[src/rtl/truth_table_reader.sv]
// truth_table_reader: drives all 16 input vectors into a 4-input function, captures its truth table and compares it against a golden mask
module truth_table_reader #(
  parameter int SETTLE = 1
) (
  input  logic        i_clk,
  input  logic        i_reset,
  input  logic        i_start,
  input  logic [15:0] i_expected,
  input  logic        i_s,
  output logic        o_x,
  output logic        o_y,
  output logic        o_w,
  output logic        o_z,
  output logic        o_busy,
  output logic        o_done,
  output logic [15:0] o_table,
  output logic        o_mismatch,
  output logic [3:0]  o_first_err,
  output logic [4:0]  o_err_count
);
  localparam logic [0:0] IDLE = 1'b0;
  localparam logic [0:0] RUN  = 1'b1;
  localparam logic [2:0] SETTLE_C = 3'(SETTLE);
  logic [0:0]  r_state;
  logic [3:0]  r_idx;
  logic [2:0]  r_cnt;
  logic        r_done;
  logic [15:0] r_exp;
  logic [15:0] r_table;
  logic        r_mis;
  logic [3:0]  r_first;
  logic [4:0]  r_errc;
  logic        w_accept;
  logic        w_sample;
  logic        w_bad;
  logic        w_last;
  assign w_accept = (r_state == IDLE) && i_start;
  assign w_sample = (r_state == RUN) && (r_cnt == SETTLE_C);
  assign w_bad    = i_s != r_exp[r_idx];
  assign w_last   = r_idx == 4'hF;
  assign {o_x, o_y, o_w, o_z} = r_idx;
  assign o_busy      = r_state == RUN;
  assign o_done      = r_done;
  assign o_table     = r_table;
  assign o_mismatch  = r_mis;
  assign o_first_err = r_first;
  assign o_err_count = r_errc;
  // sequencing: accept start in IDLE, hold each vector SETTLE+1 cycles, pulse done after vector 15
  always_ff @(posedge i_clk) begin
    if (i_reset) begin
      r_state <= IDLE;
      r_idx   <= 4'd0;
      r_cnt   <= 3'd0;
      r_done  <= 1'b0;
    end else begin
      r_done <= w_sample && w_last;
      if (w_accept) begin
        r_state <= RUN;
        r_idx   <= 4'd0;
        r_cnt   <= 3'd0;
      end else if (w_sample) begin
        r_state <= w_last ? IDLE : RUN;
        r_idx   <= r_idx + 4'd1;
        r_cnt   <= 3'd0;
      end else if (r_state == RUN) begin
        r_cnt <= r_cnt + 3'd1;
      end
    end
  end
  // capture: latch golden mask on start, record each response and keep the mismatch summary
  always_ff @(posedge i_clk) begin
    if (i_reset) begin
      r_exp   <= 16'd0;
      r_table <= 16'd0;
      r_mis   <= 1'b0;
      r_first <= 4'd0;
      r_errc  <= 5'd0;
    end else if (w_accept) begin
      r_exp   <= i_expected;
      r_table <= 16'd0;
      r_mis   <= 1'b0;
      r_first <= 4'd0;
      r_errc  <= 5'd0;
    end else if (w_sample) begin
      r_table[r_idx] <= i_s;
      if (w_bad) begin
        r_errc <= r_errc + 5'd1;
        if (!r_mis) begin
          r_mis   <= 1'b1;
          r_first <= r_idx;
        end
      end
    end
  end
endmodule

[config.mk]
export PLATFORM = asap7
export DESIGN_NAME = truth_table_reader
export DESIGN_NICKNAME = d
export VERILOG_FILES = /design/src/rtl/truth_table_reader.sv
export SDC_FILE = /design/constraint.sdc
export NUM_CORES = 1
export LEC_CHECK = 0
export BUFFER_PORTS_ARGS = -buffer_cell BUFx2_ASAP7_75t_R
export CAP_MARGIN = 10
export CELL_PAD_IN_SITES_DETAIL_PLACEMENT = 0
export CELL_PAD_IN_SITES_GLOBAL_PLACEMENT = 1
export CORE_MARGIN = 0.5
export CORE_UTILIZATION = 40
export CORNER = BC
export DETAILED_ROUTE_END_ITERATION = 16
export HOLD_SLACK_MARGIN = 15.0
export PLACE_DENSITY = 0.75
export SLEW_MARGIN = 20
export SYNTH_ARGS = -nofsm -noshare
export SYNTH_HDL_FRONTEND = slang
export SYNTH_SLANG_ARGS = --single-unit
[constraint.sdc]
# times in ps, capacitances in fF
create_clock -name i_clk -period 227 [get_ports i_clk]
set_input_delay 0 -clock i_clk [delete_from_list [all_inputs] [get_ports i_clk]]
set_output_delay 0 -clock i_clk [all_outputs]
set_load 1 [all_outputs]
==> results of run 1 <==
[cell usage in the layout (no fill, tap or decap)]
master / n
BUFx3: 13
BUFx4f: 1
AND2x2: 15
INVx1: 35
DFFHQNx1: 51
OA33x2: 2
OR4x1: 9
AO33x2: 2
AND4x1: 2
AO211x2: 8
BUFx2: 134
NOR3x1: 3
OR5x1: 1
OA21x2: 3
AO21x1: 7
NAND2x1: 38
OR3x2: 1
OR3x1: 19
XNOR2x2: 4
INVx2: 3
AOI211x1: 8
OR2x2: 2
BUFx6f: 4
AND5x1: 2
INVx5: 1
NOR2x1: 3
AOI21x1: 3
OA211x2: 36
OAI21x1: 5
AND3x1: 9
[registers in the layout, indices dropped and copies added (netlist names)]
register and count:
o_table 16, o_first_err 4, r_exp 16, o_busy 1, o_done 1, r_idx 4
o_err_count 5, o_mismatch 1, r_cnt 3
[layout make-up]
type | count | area (sq um)
multi-input cells | 182 | 20.12
clock inverters | 1 | 0.1021
inverters | 38 | 1.706
flip-flops and latches | 51 | 14.87
fillers | 530 | 44.50
clock buffers | 7 | 0.5540
repair buffers | 145 | 11.05
well taps | 72 | 2.100
[worst paths after layout]
path | start | endpoint | slack, ps | cells past startpoint
max | r_idx[1] | o_first_err[1] | 6 | 7
min | i_s | o_table[11] | 16 | 5
max reg2reg | r_idx[1] | o_first_err[1] | 6 | 7
min reg2reg | o_err_count[0] | o_err_count[0] | 40 | 1
[per-layer routing]
layer | share of wire, % | routed length (um) | global-route usage, %
M4 | 6.3 | 49 | 2.236
M2 | 41 | 317 | 19.03
M7 | 0 | 0 | 0
M5 | 2.0 | 16 | 1.836
M6 | 0 | 0 | 0
M3 | 51 | 397 | 18.04
[per-stage QoR]
step           hold WS [ps]  instances
3_3_place_gp          11.96        409
3_5_place_dp          12.09        409
2_1_floorplan        -3.600        292
5_1_grt               16.09        496
6_report              15.94        496
4_1_cts               17.03        494
[what timing repair did]
action,CTS,global route
resized for setup,0,0
hold buffers,77,0
setup buffers,0,2
endpoints found under the setup margin,0,4
endpoints found under the hold margin,43,0
[worst max-delay path, stage by stage (launching register included)]
cell and delay [ps]:
DFFHQNx1 46, BUFx6f 20, AND2x2 18, AO211x2 16, AO33x2 38, OR3x2 32, NAND2x1 17, OA211x2 22
[kinds of logic (layout without fill, tap and decap cells)]
kind of cell | count (synthesis) | in the layout
buffers and inverters | 59 | 191
AOI/OAI and AO/OA | 74 | 74
and+or+nand+nor | 104 | 104
DFF | 51 | 51
xor gates and xnor gates | 4 | 4
[power breakdown]
part           switching, uW  total [uW]  internal, uW
Sequential              10.5         360           350
Combinational           44.6         107          61.8
Clock                    112         162          50.4
Total                    167         629           462
[cell usage after synthesis (3+ instances only)]
library cell / count / area [sq um]
DFFHQNx1: 51 / 14.87
NAND2x1: 38 / 3.324
OA211x2: 36 / 4.199
INVx1: 35 / 1.531
OR3x1: 19 / 1.662
AND2x2: 15 / 1.312
BUFx2: 13 / 0.9477
AND3x1: 9 / 0.7873
OR4x1: 9 / 0.9185
AO211x2: 8 / 1.866
AOI211x1: 8 / 1.400
AO21x1: 7 / 0.6124
OAI21x1: 5 / 0.5832
BUFx6f: 4 / 0.5832
XNOR2x2: 4 / 0.6415
AOI21x1: 3 / 0.3499
INVx2: 3 / 0.1750
NOR2x1: 3 / 0.2624
NOR3x1: 3 / 0.4811
OA21x2: 3 / 0.3062
==> qor.csv, run 1 <==
metric,value,unit
status,finished clean,
cts_inserted_buffers,5,
die-area,117.2,sq um
viasPerCell,6.260,
fin_setup_tns,0,ps
period_share,97.38,%
synth-compound-area-share,25.62,%
gp_congestion,0.5260,
rsz0062_at_grt,false,
fin_util,53.16,%
htree_levels,2,
chipHeight,10.83,um
fmax,4524,MHz
synth_adder_area_share,0,%
period_needed,221.0,ps
syn_nets,312,
yosysUniqueCellTypes,29,
core_area,95.00,sq um
cp.required,260,ps
slew_headroom,77.29,%
fin_ws,5.954,ps
grt_use_total,8.514,%
vias,3105,
worst-setup-path-type,reg -> reg,
die_x,10.83,um
cts.sinks,51,
wl_per_cell,1.575,um
vdd_ir_drop_max,3.648,mV
total_leakage_power,0.03221,uW
arrival,254,ps
hold_viol_final,0,
layout.nets,443,
first_pass_iters,4,
seq_area_frac_synth,38.49,%
clockBufferDepth,2,
pwr_density_cell,12460,nW/um^2
worstSetupEndpointType,flip-flop,
ant_nets,0,
ys.flop_type,DFFHQNx1,
io_pins,52,
synthArstFlopShare,0,%
yosysWarningCount,1,
power,629.2,uW
crit_path_start_kind,flip-flop,
synth-seq-cells,51,
cp_max_fo,11,
syn_to_final_growth,30.72,%
grt_pass1_wl,1255,um
clock_skew,6.795,ps
ctsRootBufferMaster,BUFx2,
syn_area,38.64,sq um
place_area,44.00,sq um
final_area,50.51,sq um
place_ws,4.704,ps
avgSynthCellArea,0.1323,sq um
std_cell_rows,36,
synth_xor_area_share,1.660,%
hpwl,517.1,um
totalWireLength,781,um
worstMarginPinSlew,72.67,ps
layout-drive-gt1-share,54.01,%
grt_max_degree,33,
setup_viol,0,
slew_viol_final,0,
drt_iter0_drc,61,
hold_class,in -> reg,
cts_tree,built,
yosys.area_share.simple,24.79,%
start_util,40.67,%
clk_latency,45,ps
route.detailed.drc,0,
portBuffers,51,
netlist_instances,292,
antennaDiodeCount,0,
grt_pass1_vias,2840,
grt_overflow,0,
clk_pin_slew,38,ps
synth_comb_area_leader,compound AO/OA/AOI/OAI gates,
cap_violations,0,
No activity file was read; power rests on OpenSTA's default activity.
==> run 2, diff against run 1 <==
==> constraint.sdc (replaced) <==
# times in ps, capacitances in fF
create_clock -name i_clk -period 260 [get_ports i_clk]
set_input_delay 0 -clock i_clk [delete_from_list [all_inputs] [get_ports i_clk]]
set_output_delay 0 -clock i_clk [all_outputs]
set_load 1 [all_outputs]
==> qor.csv, run 2 (synthesis results as in run 1) <==
metric,value,unit,change
cp_max_fo,11,,unchanged
grt_max_degree,33,,unchanged
worstMarginPinSlew,74.35,ps,was 72.67 ps
chipHeight,10.83,um,unchanged
cts.sinks,51,,unchanged
arrival,260,ps,was 254 ps
status,finished clean,,unchanged
layout-drive-gt1-share,53.24,%,was 54.01%
grt_use_total,8.172,%,was 8.514%
clk_latency,43,ps,was 45 ps
total_leakage_power,0.03120,uW,was 0.03221 uW
core_area,95.00,sq um,unchanged
clockBufferDepth,2,,unchanged
switching_power,149.7,uW,was 167.1 uW
portBuffers,51,,unchanged
reg2reg_to,o_first_err[0],,was o_first_err[1]
rsz0062_at_grt,false,,unchanged
die_x,10.83,um,unchanged
clk_pin_slew,37,ps,was 38 ps
final_cell_mix,"BUFx2 (133), DFFHQNx1 (51), NAND2x1 (38), OA211x2 (36), INVx1 (35)",,"was BUFx2 (134), DFFHQNx1 (51), NAND2x1 (38), OA211x2 (36), INVx1 (35)"
pwr_density_cell,11360,nW/um^2,was 12460 nW/um^2
path_depth,7,,unchanged
die-area,117.2,sq um,unchanged
clock_skew,4.264,ps,was 6.795 ps
comb_power_share,15.9,%,was 16.9%
hold_class,in -> reg,,unchanged
grt_pass1_wl,1211,um,was 1255 um
io_pins,52,,unchanged
hold_viol_final,0,,unchanged
cts_hold_buf,77,,unchanged
fin_setup_tns,0,ps,unchanged
vdd_ir_drop_max,3.202,mV,was 3.648 mV
totalWireLength,749,um,was 781 um
period_needed,225.6,ps,was 221.0 ps
cts_inserted_buffers,5,,unchanged
std_cell_rows,36,,unchanged
syn_to_final_growth,28.98,%,was 30.72%
p_clk_share,28.5,%,was 25.8%
drt_iter0_drc,85,,was 61
cp_cell_sequence,BUFx3 > AND2x2 > AO211x2 > AO33x2 > OR3x2 > NAND2x1 > OA211x2,,was BUFx6f > AND2x2 > AO211x2 > AO33x2 > OR3x2 > NAND2x1 > OA211x2
hold_depth,5,,unchanged
power,566.0,uW,was 629.2 uW
final_common_cell,BUFx2,,unchanged
first_pass_iters,4,,unchanged
p_seq_share,55.6,%,was 57.3%
cts_resized,0,,unchanged
slew_viol_final,0,,unchanged
slew_headroom,76.77,%,was 77.29%
cap_violations,0,,unchanged
layout.nets,436,,was 443
worst-setup-path-type,reg -> reg,,unchanged
grt_overflow,0,,unchanged
min_from,i_s,,unchanged
antennaDiodeCount,0,,unchanged
crit_path_start_kind,flip-flop,,unchanged
ant_nets,0,,unchanged
netSwitchingFraction,26.45,%,was 26.56%
cp.required,294,ps,was 260 ps
cpPeakStageDelay,43,ps,was 46 ps
htree_levels,2,,unchanged
p_int,416.3,uW,was 462.1 uW
gp_congestion,0.5266,,was 0.5260
route.detailed.drc,0,,unchanged
vias,3023,,was 3105
worstHoldEndpoint,o_table[11],,unchanged
worst_r2r_startpoint,r_idx[1],,unchanged
setup_viol,0,,unchanged
hpwl,508.2,um,was 517.1 um
worstSetupEndpointType,flip-flop,,unchanged
period_share,86.76,%,was 97.38%
ctsRootBufferMaster,BUFx2,,unchanged
start_util,40.67,%,unchanged
reg2regPathDepth,7,,unchanged
slowest_stage,DFFHQNx1,,unchanged
reg2reg_slack,34,ps,was 6 ps
grt_pass1_vias,2742,,was 2840
cts_tree,built,,unchanged
viasPerCell,6.182,,was 6.260
fmax,4433,MHz,was 4524 MHz
crit_family,compound AO/OA/AOI/OAI gates,,unchanged
crit_buf_inv,1,,unchanged
cts_setup_buffers,0,,unchanged
wl_per_cell,1.532,um,was 1.575 um
-- run 2: cell count changes in the layout (fill, tap and decap cells not counted) --
cell | before | now
BUFx3 | 13 | 9
BUFx6f | 4 | 1
BUFx12 | 0 | 1
BUFx2 | 134 | 133
BUFx4f | 1 | 0
INVx3 | 0 | 1
-- run 2: per-stage QoR --
step	hold slack (ps)	cell area, sq um	utilization [%]	worst slack [ps]	instances
finish	16.69	49.83	52.46	34.43	489
global route	15.57	49.83	52.46	26.56	489
CTS	15.19	49.83	52.46	34.73	489
detailed placement	12.09	43.45	45.73	35.94	404
global placement	11.89	43.45	45.73	38.85	404
floorplan	-3.600	38.64	-	41.65	292
-- run 2: layer usage --
layer | up-vias | track usage (%) | routed length, um
M1 | 1265 | - | -
M3 | 138 | 16.79 | 374
M6 | 0 | 0 | 0
M7 | - | 0 | 0
M4 | 28 | 2.059 | 53
M2 | 1592 | 19.04 | 305
M5 | 0 | 1.689 | 15
-- run 2: cell type report --
| cell class | count | area, sq um |
|---|---|---|
| fill | 496 | 45.17 |
| multi-input combinational | 182 | 20.12 |
| sequential | 51 | 14.87 |
| timing repair buffer | 138 | 10.26 |
| tap | 72 | 2.100 |
| inverter | 38 | 1.706 |
| clock buffer | 6 | 0.5978 |
| clock inverter | 2 | 0.1750 |
-- run 2: power by group through the flow --
stage               Sequential [uW]  Clock (uW)  Combinational [uW]
detailed placement              326           0                62.2
finish                          315         161                89.7
CTS                             315         163                89.4
floorplan                       325           0                52.6
global placement                326           0                61.6
global route                    316         171                94.0
-- run 2: worst max-delay path by stage --
stage               startpoint             end  slack (ps)
floorplan             r_idx[0]  o_first_err[0]          42
global placement      r_idx[1]  o_first_err[1]          39
detailed placement    r_idx[1]  o_first_err[3]          36
CTS                   r_idx[1]  o_first_err[0]          35
global route          r_idx[1]  o_first_err[0]          27
finish                r_idx[1]  o_first_err[0]          34
-- run 2: worst reg2reg max path, stage by stage, from the launching register on --
cell	delay, ps
DFFHQNx1	43
BUFx3	22
AND2x2	21
AO211x2	17
AO33x2	41
OR3x2	35
NAND2x1	17
OA211x2	22
==> run 3, diff against run 2 <==
--- a/config.mk
+++ b/config.mk
@@ -9,6 +9,7 @@
 export CAP_MARGIN = 10
 export CELL_PAD_IN_SITES_DETAIL_PLACEMENT = 0
 export CELL_PAD_IN_SITES_GLOBAL_PLACEMENT = 1
+export CORE_ASPECT_RATIO = 1.25
 export CORE_MARGIN = 0.5
 export CORE_UTILIZATION = 40
 export CORNER = BC
==> qor.csv, run 3 (synthesis results as in run 1) <==
metric,value,unit,change
clk_latency,44,ps,was 43 ps
htree_levels,2,,unchanged
core_area,94.48,sq um,was 95.00 sq um
stdcell_count,496,,was 489
dp_cells,411,,was 404
ctsRootBufferMaster,BUFx4,,was BUFx2
worst-setup-path-type,reg -> reg,,unchanged
route.detailed.drc,0,,unchanged
gp_congestion,0.5229,,was 0.5266
cp.required,297,ps,was 294 ps
reg2reg_to,o_first_err[0],,unchanged
vias,3004,,was 3023
rsz0062_at_grt,false,,unchanged
cap_violations,0,,unchanged
grt_overflow,0,,unchanged
clock_skew,3.191,ps,was 4.264 ps
chipHeight,11.99,um,was 10.83 um
die-area,117.4,sq um,was 117.2 sq um
vdd_ir_drop_max,3.433,mV,was 3.202 mV
slew_headroom,76.75,%,was 76.77%
total_leakage_power,0.03098,uW,was 0.03120 uW
fin_setup_tns,0,ps,unchanged
slew_viol_final,0,,unchanged
totalWireLength,751,um,was 749 um
fmax,4468,MHz,was 4433 MHz
period_share,86.07,%,was 86.76%
status,finished clean,,unchanged
worst_r2r_startpoint,r_idx[1],,unchanged
pwr_density_cell,11150,nW/um^2,was 11360 nW/um^2
fin_util,52.85,%,was 52.46%
hold_viol_final,0,,unchanged
die_x,9.790,um,was 10.83 um
syn_to_final_growth,29.25,%,was 28.98%
startpoint,r_idx[1],,unchanged
period_needed,223.8,ps,was 225.6 ps
viasPerCell,6.056,,was 6.182
portBuffers,51,,unchanged
grt_use_total,8.250,%,was 8.172%
grt_pass1_vias,2957,,was 2742
worstSetupEndpointType,flip-flop,,unchanged
worstMarginPinSlew,74.39,ps,was 74.35 ps
hold_depth,5,,unchanged
io_pins,52,,unchanged
wl_m4,41,um,was 53 um
clockBufferDepth,2,,unchanged
crit_path_start_kind,flip-flop,,unchanged
cts_tree,built,,unchanged
cp_max_fo,11,,unchanged
first_pass_iters,3,,was 4
start_util,40.90,%,was 40.67%
final_common_cell,BUFx2,,unchanged
setup_viol,0,,unchanged
std_cell_rows,40,,was 36
cts_hold_buf,77,,unchanged
reg2regPathDepth,7,,unchanged
arrival,260,ps,about the same
cts_inserted_buffers,5,,unchanged
layout.nets,435,,was 436
cts.sinks,51,,unchanged
hold_slack,19.62,ps,was 16.69 ps
clk_pin_slew,22,ps,was 37 ps
wl_m2,285,um,was 305 um
layout-drive-gt1-share,53.13,%,was 53.24%
drt_iter0_drc,80,,was 85
final_cell_mix,"BUFx2 (129), DFFHQNx1 (51), NAND2x1 (38), OA211x2 (36), INVx1 (35)",,"was BUFx2 (133), DFFHQNx1 (51), NAND2x1 (38), OA211x2 (36), INVx1 (35)"
endpoint,o_first_err[0],,unchanged
wl_m3,404,um,was 374 um
hpwl,502.7,um,was 508.2 um
cts_setup_buffers,0,,unchanged
wl_per_cell,1.514,um,was 1.532 um
grt_max_degree,33,,unchanged
cts_resized,0,,unchanged
reg2reg_slack,36,ps,was 34 ps
route.top_layer_used,M5,,unchanged
grt_pass1_wl,1288,um,was 1211 um
ant_nets,0,,unchanged
antennaDiodeCount,0,,unchanged
hold_class,in -> reg,,unchanged
-- run 3: cell types whose count changed in the layout (fill, tap and decap cells not counted), sizes merged --
cell / change
BUF: -1
-- run 3: worst min-delay path by stage --
stage / start / endpoint / slack [ps]
finish: i_s / o_table[11] / 20
global route: i_s / o_table[11] / 20
CTS: i_s / o_table[11] / 18
detailed placement: i_reset / o_done / 12
global placement: i_reset / o_done / 12
floorplan: i_reset / o_done / -4
-- run 3: final cells by class --
cell class | instances | area [sq um]
multi-input cells | 182 | 20.12
well taps | 80 | 2.333
inverters | 38 | 1.706
flip-flops and latches | 51 | 14.87
clock buffers | 6 | 0.5832
repair buffers | 137 | 10.18
fillers | 534 | 44.54
clock inverters | 2 | 0.1458
-- run 3: routing by layer --
layer / up-vias / global-route usage [%]
M7: - / 0
M6: 0 / 0
M5: 0 / 2.131
M4: 34 / 2.424
M3: 118 / 18.31
M2: 1589 / 16.92
M1: 1263 / -
-- run 3: where the power goes --
part	leakage, uW	internal, uW	total (uW)	switching, uW
clock network	0.000522	55.6	153	97.1
logic	0.0221	51.9	90.2	38.3
registers	0.00834	305	314	9.11
total	0.0310	412	557	144
-- run 3: worst max-delay path: stages, from the launching register on --
cell      delay (ps)
DFFHQNx1          40
BUFx3             22
AND2x2            20
AO211x2           17
AO33x2            42
OR3x2             34
NAND2x1           17
OA211x2           22
-- run 3: per-stage QoR --
step                      instance area, sq um  power (uW)  setup slack, ps
after floorplan                          38.64       377.3            41.65
after global placement                   43.59       387.7            37.40
after detailed placement                 43.59       388.0            35.26
after CTS                                49.94       559.0            37.95
after global routing                     49.94       572.7            29.11
final                                    49.94       556.8            36.21
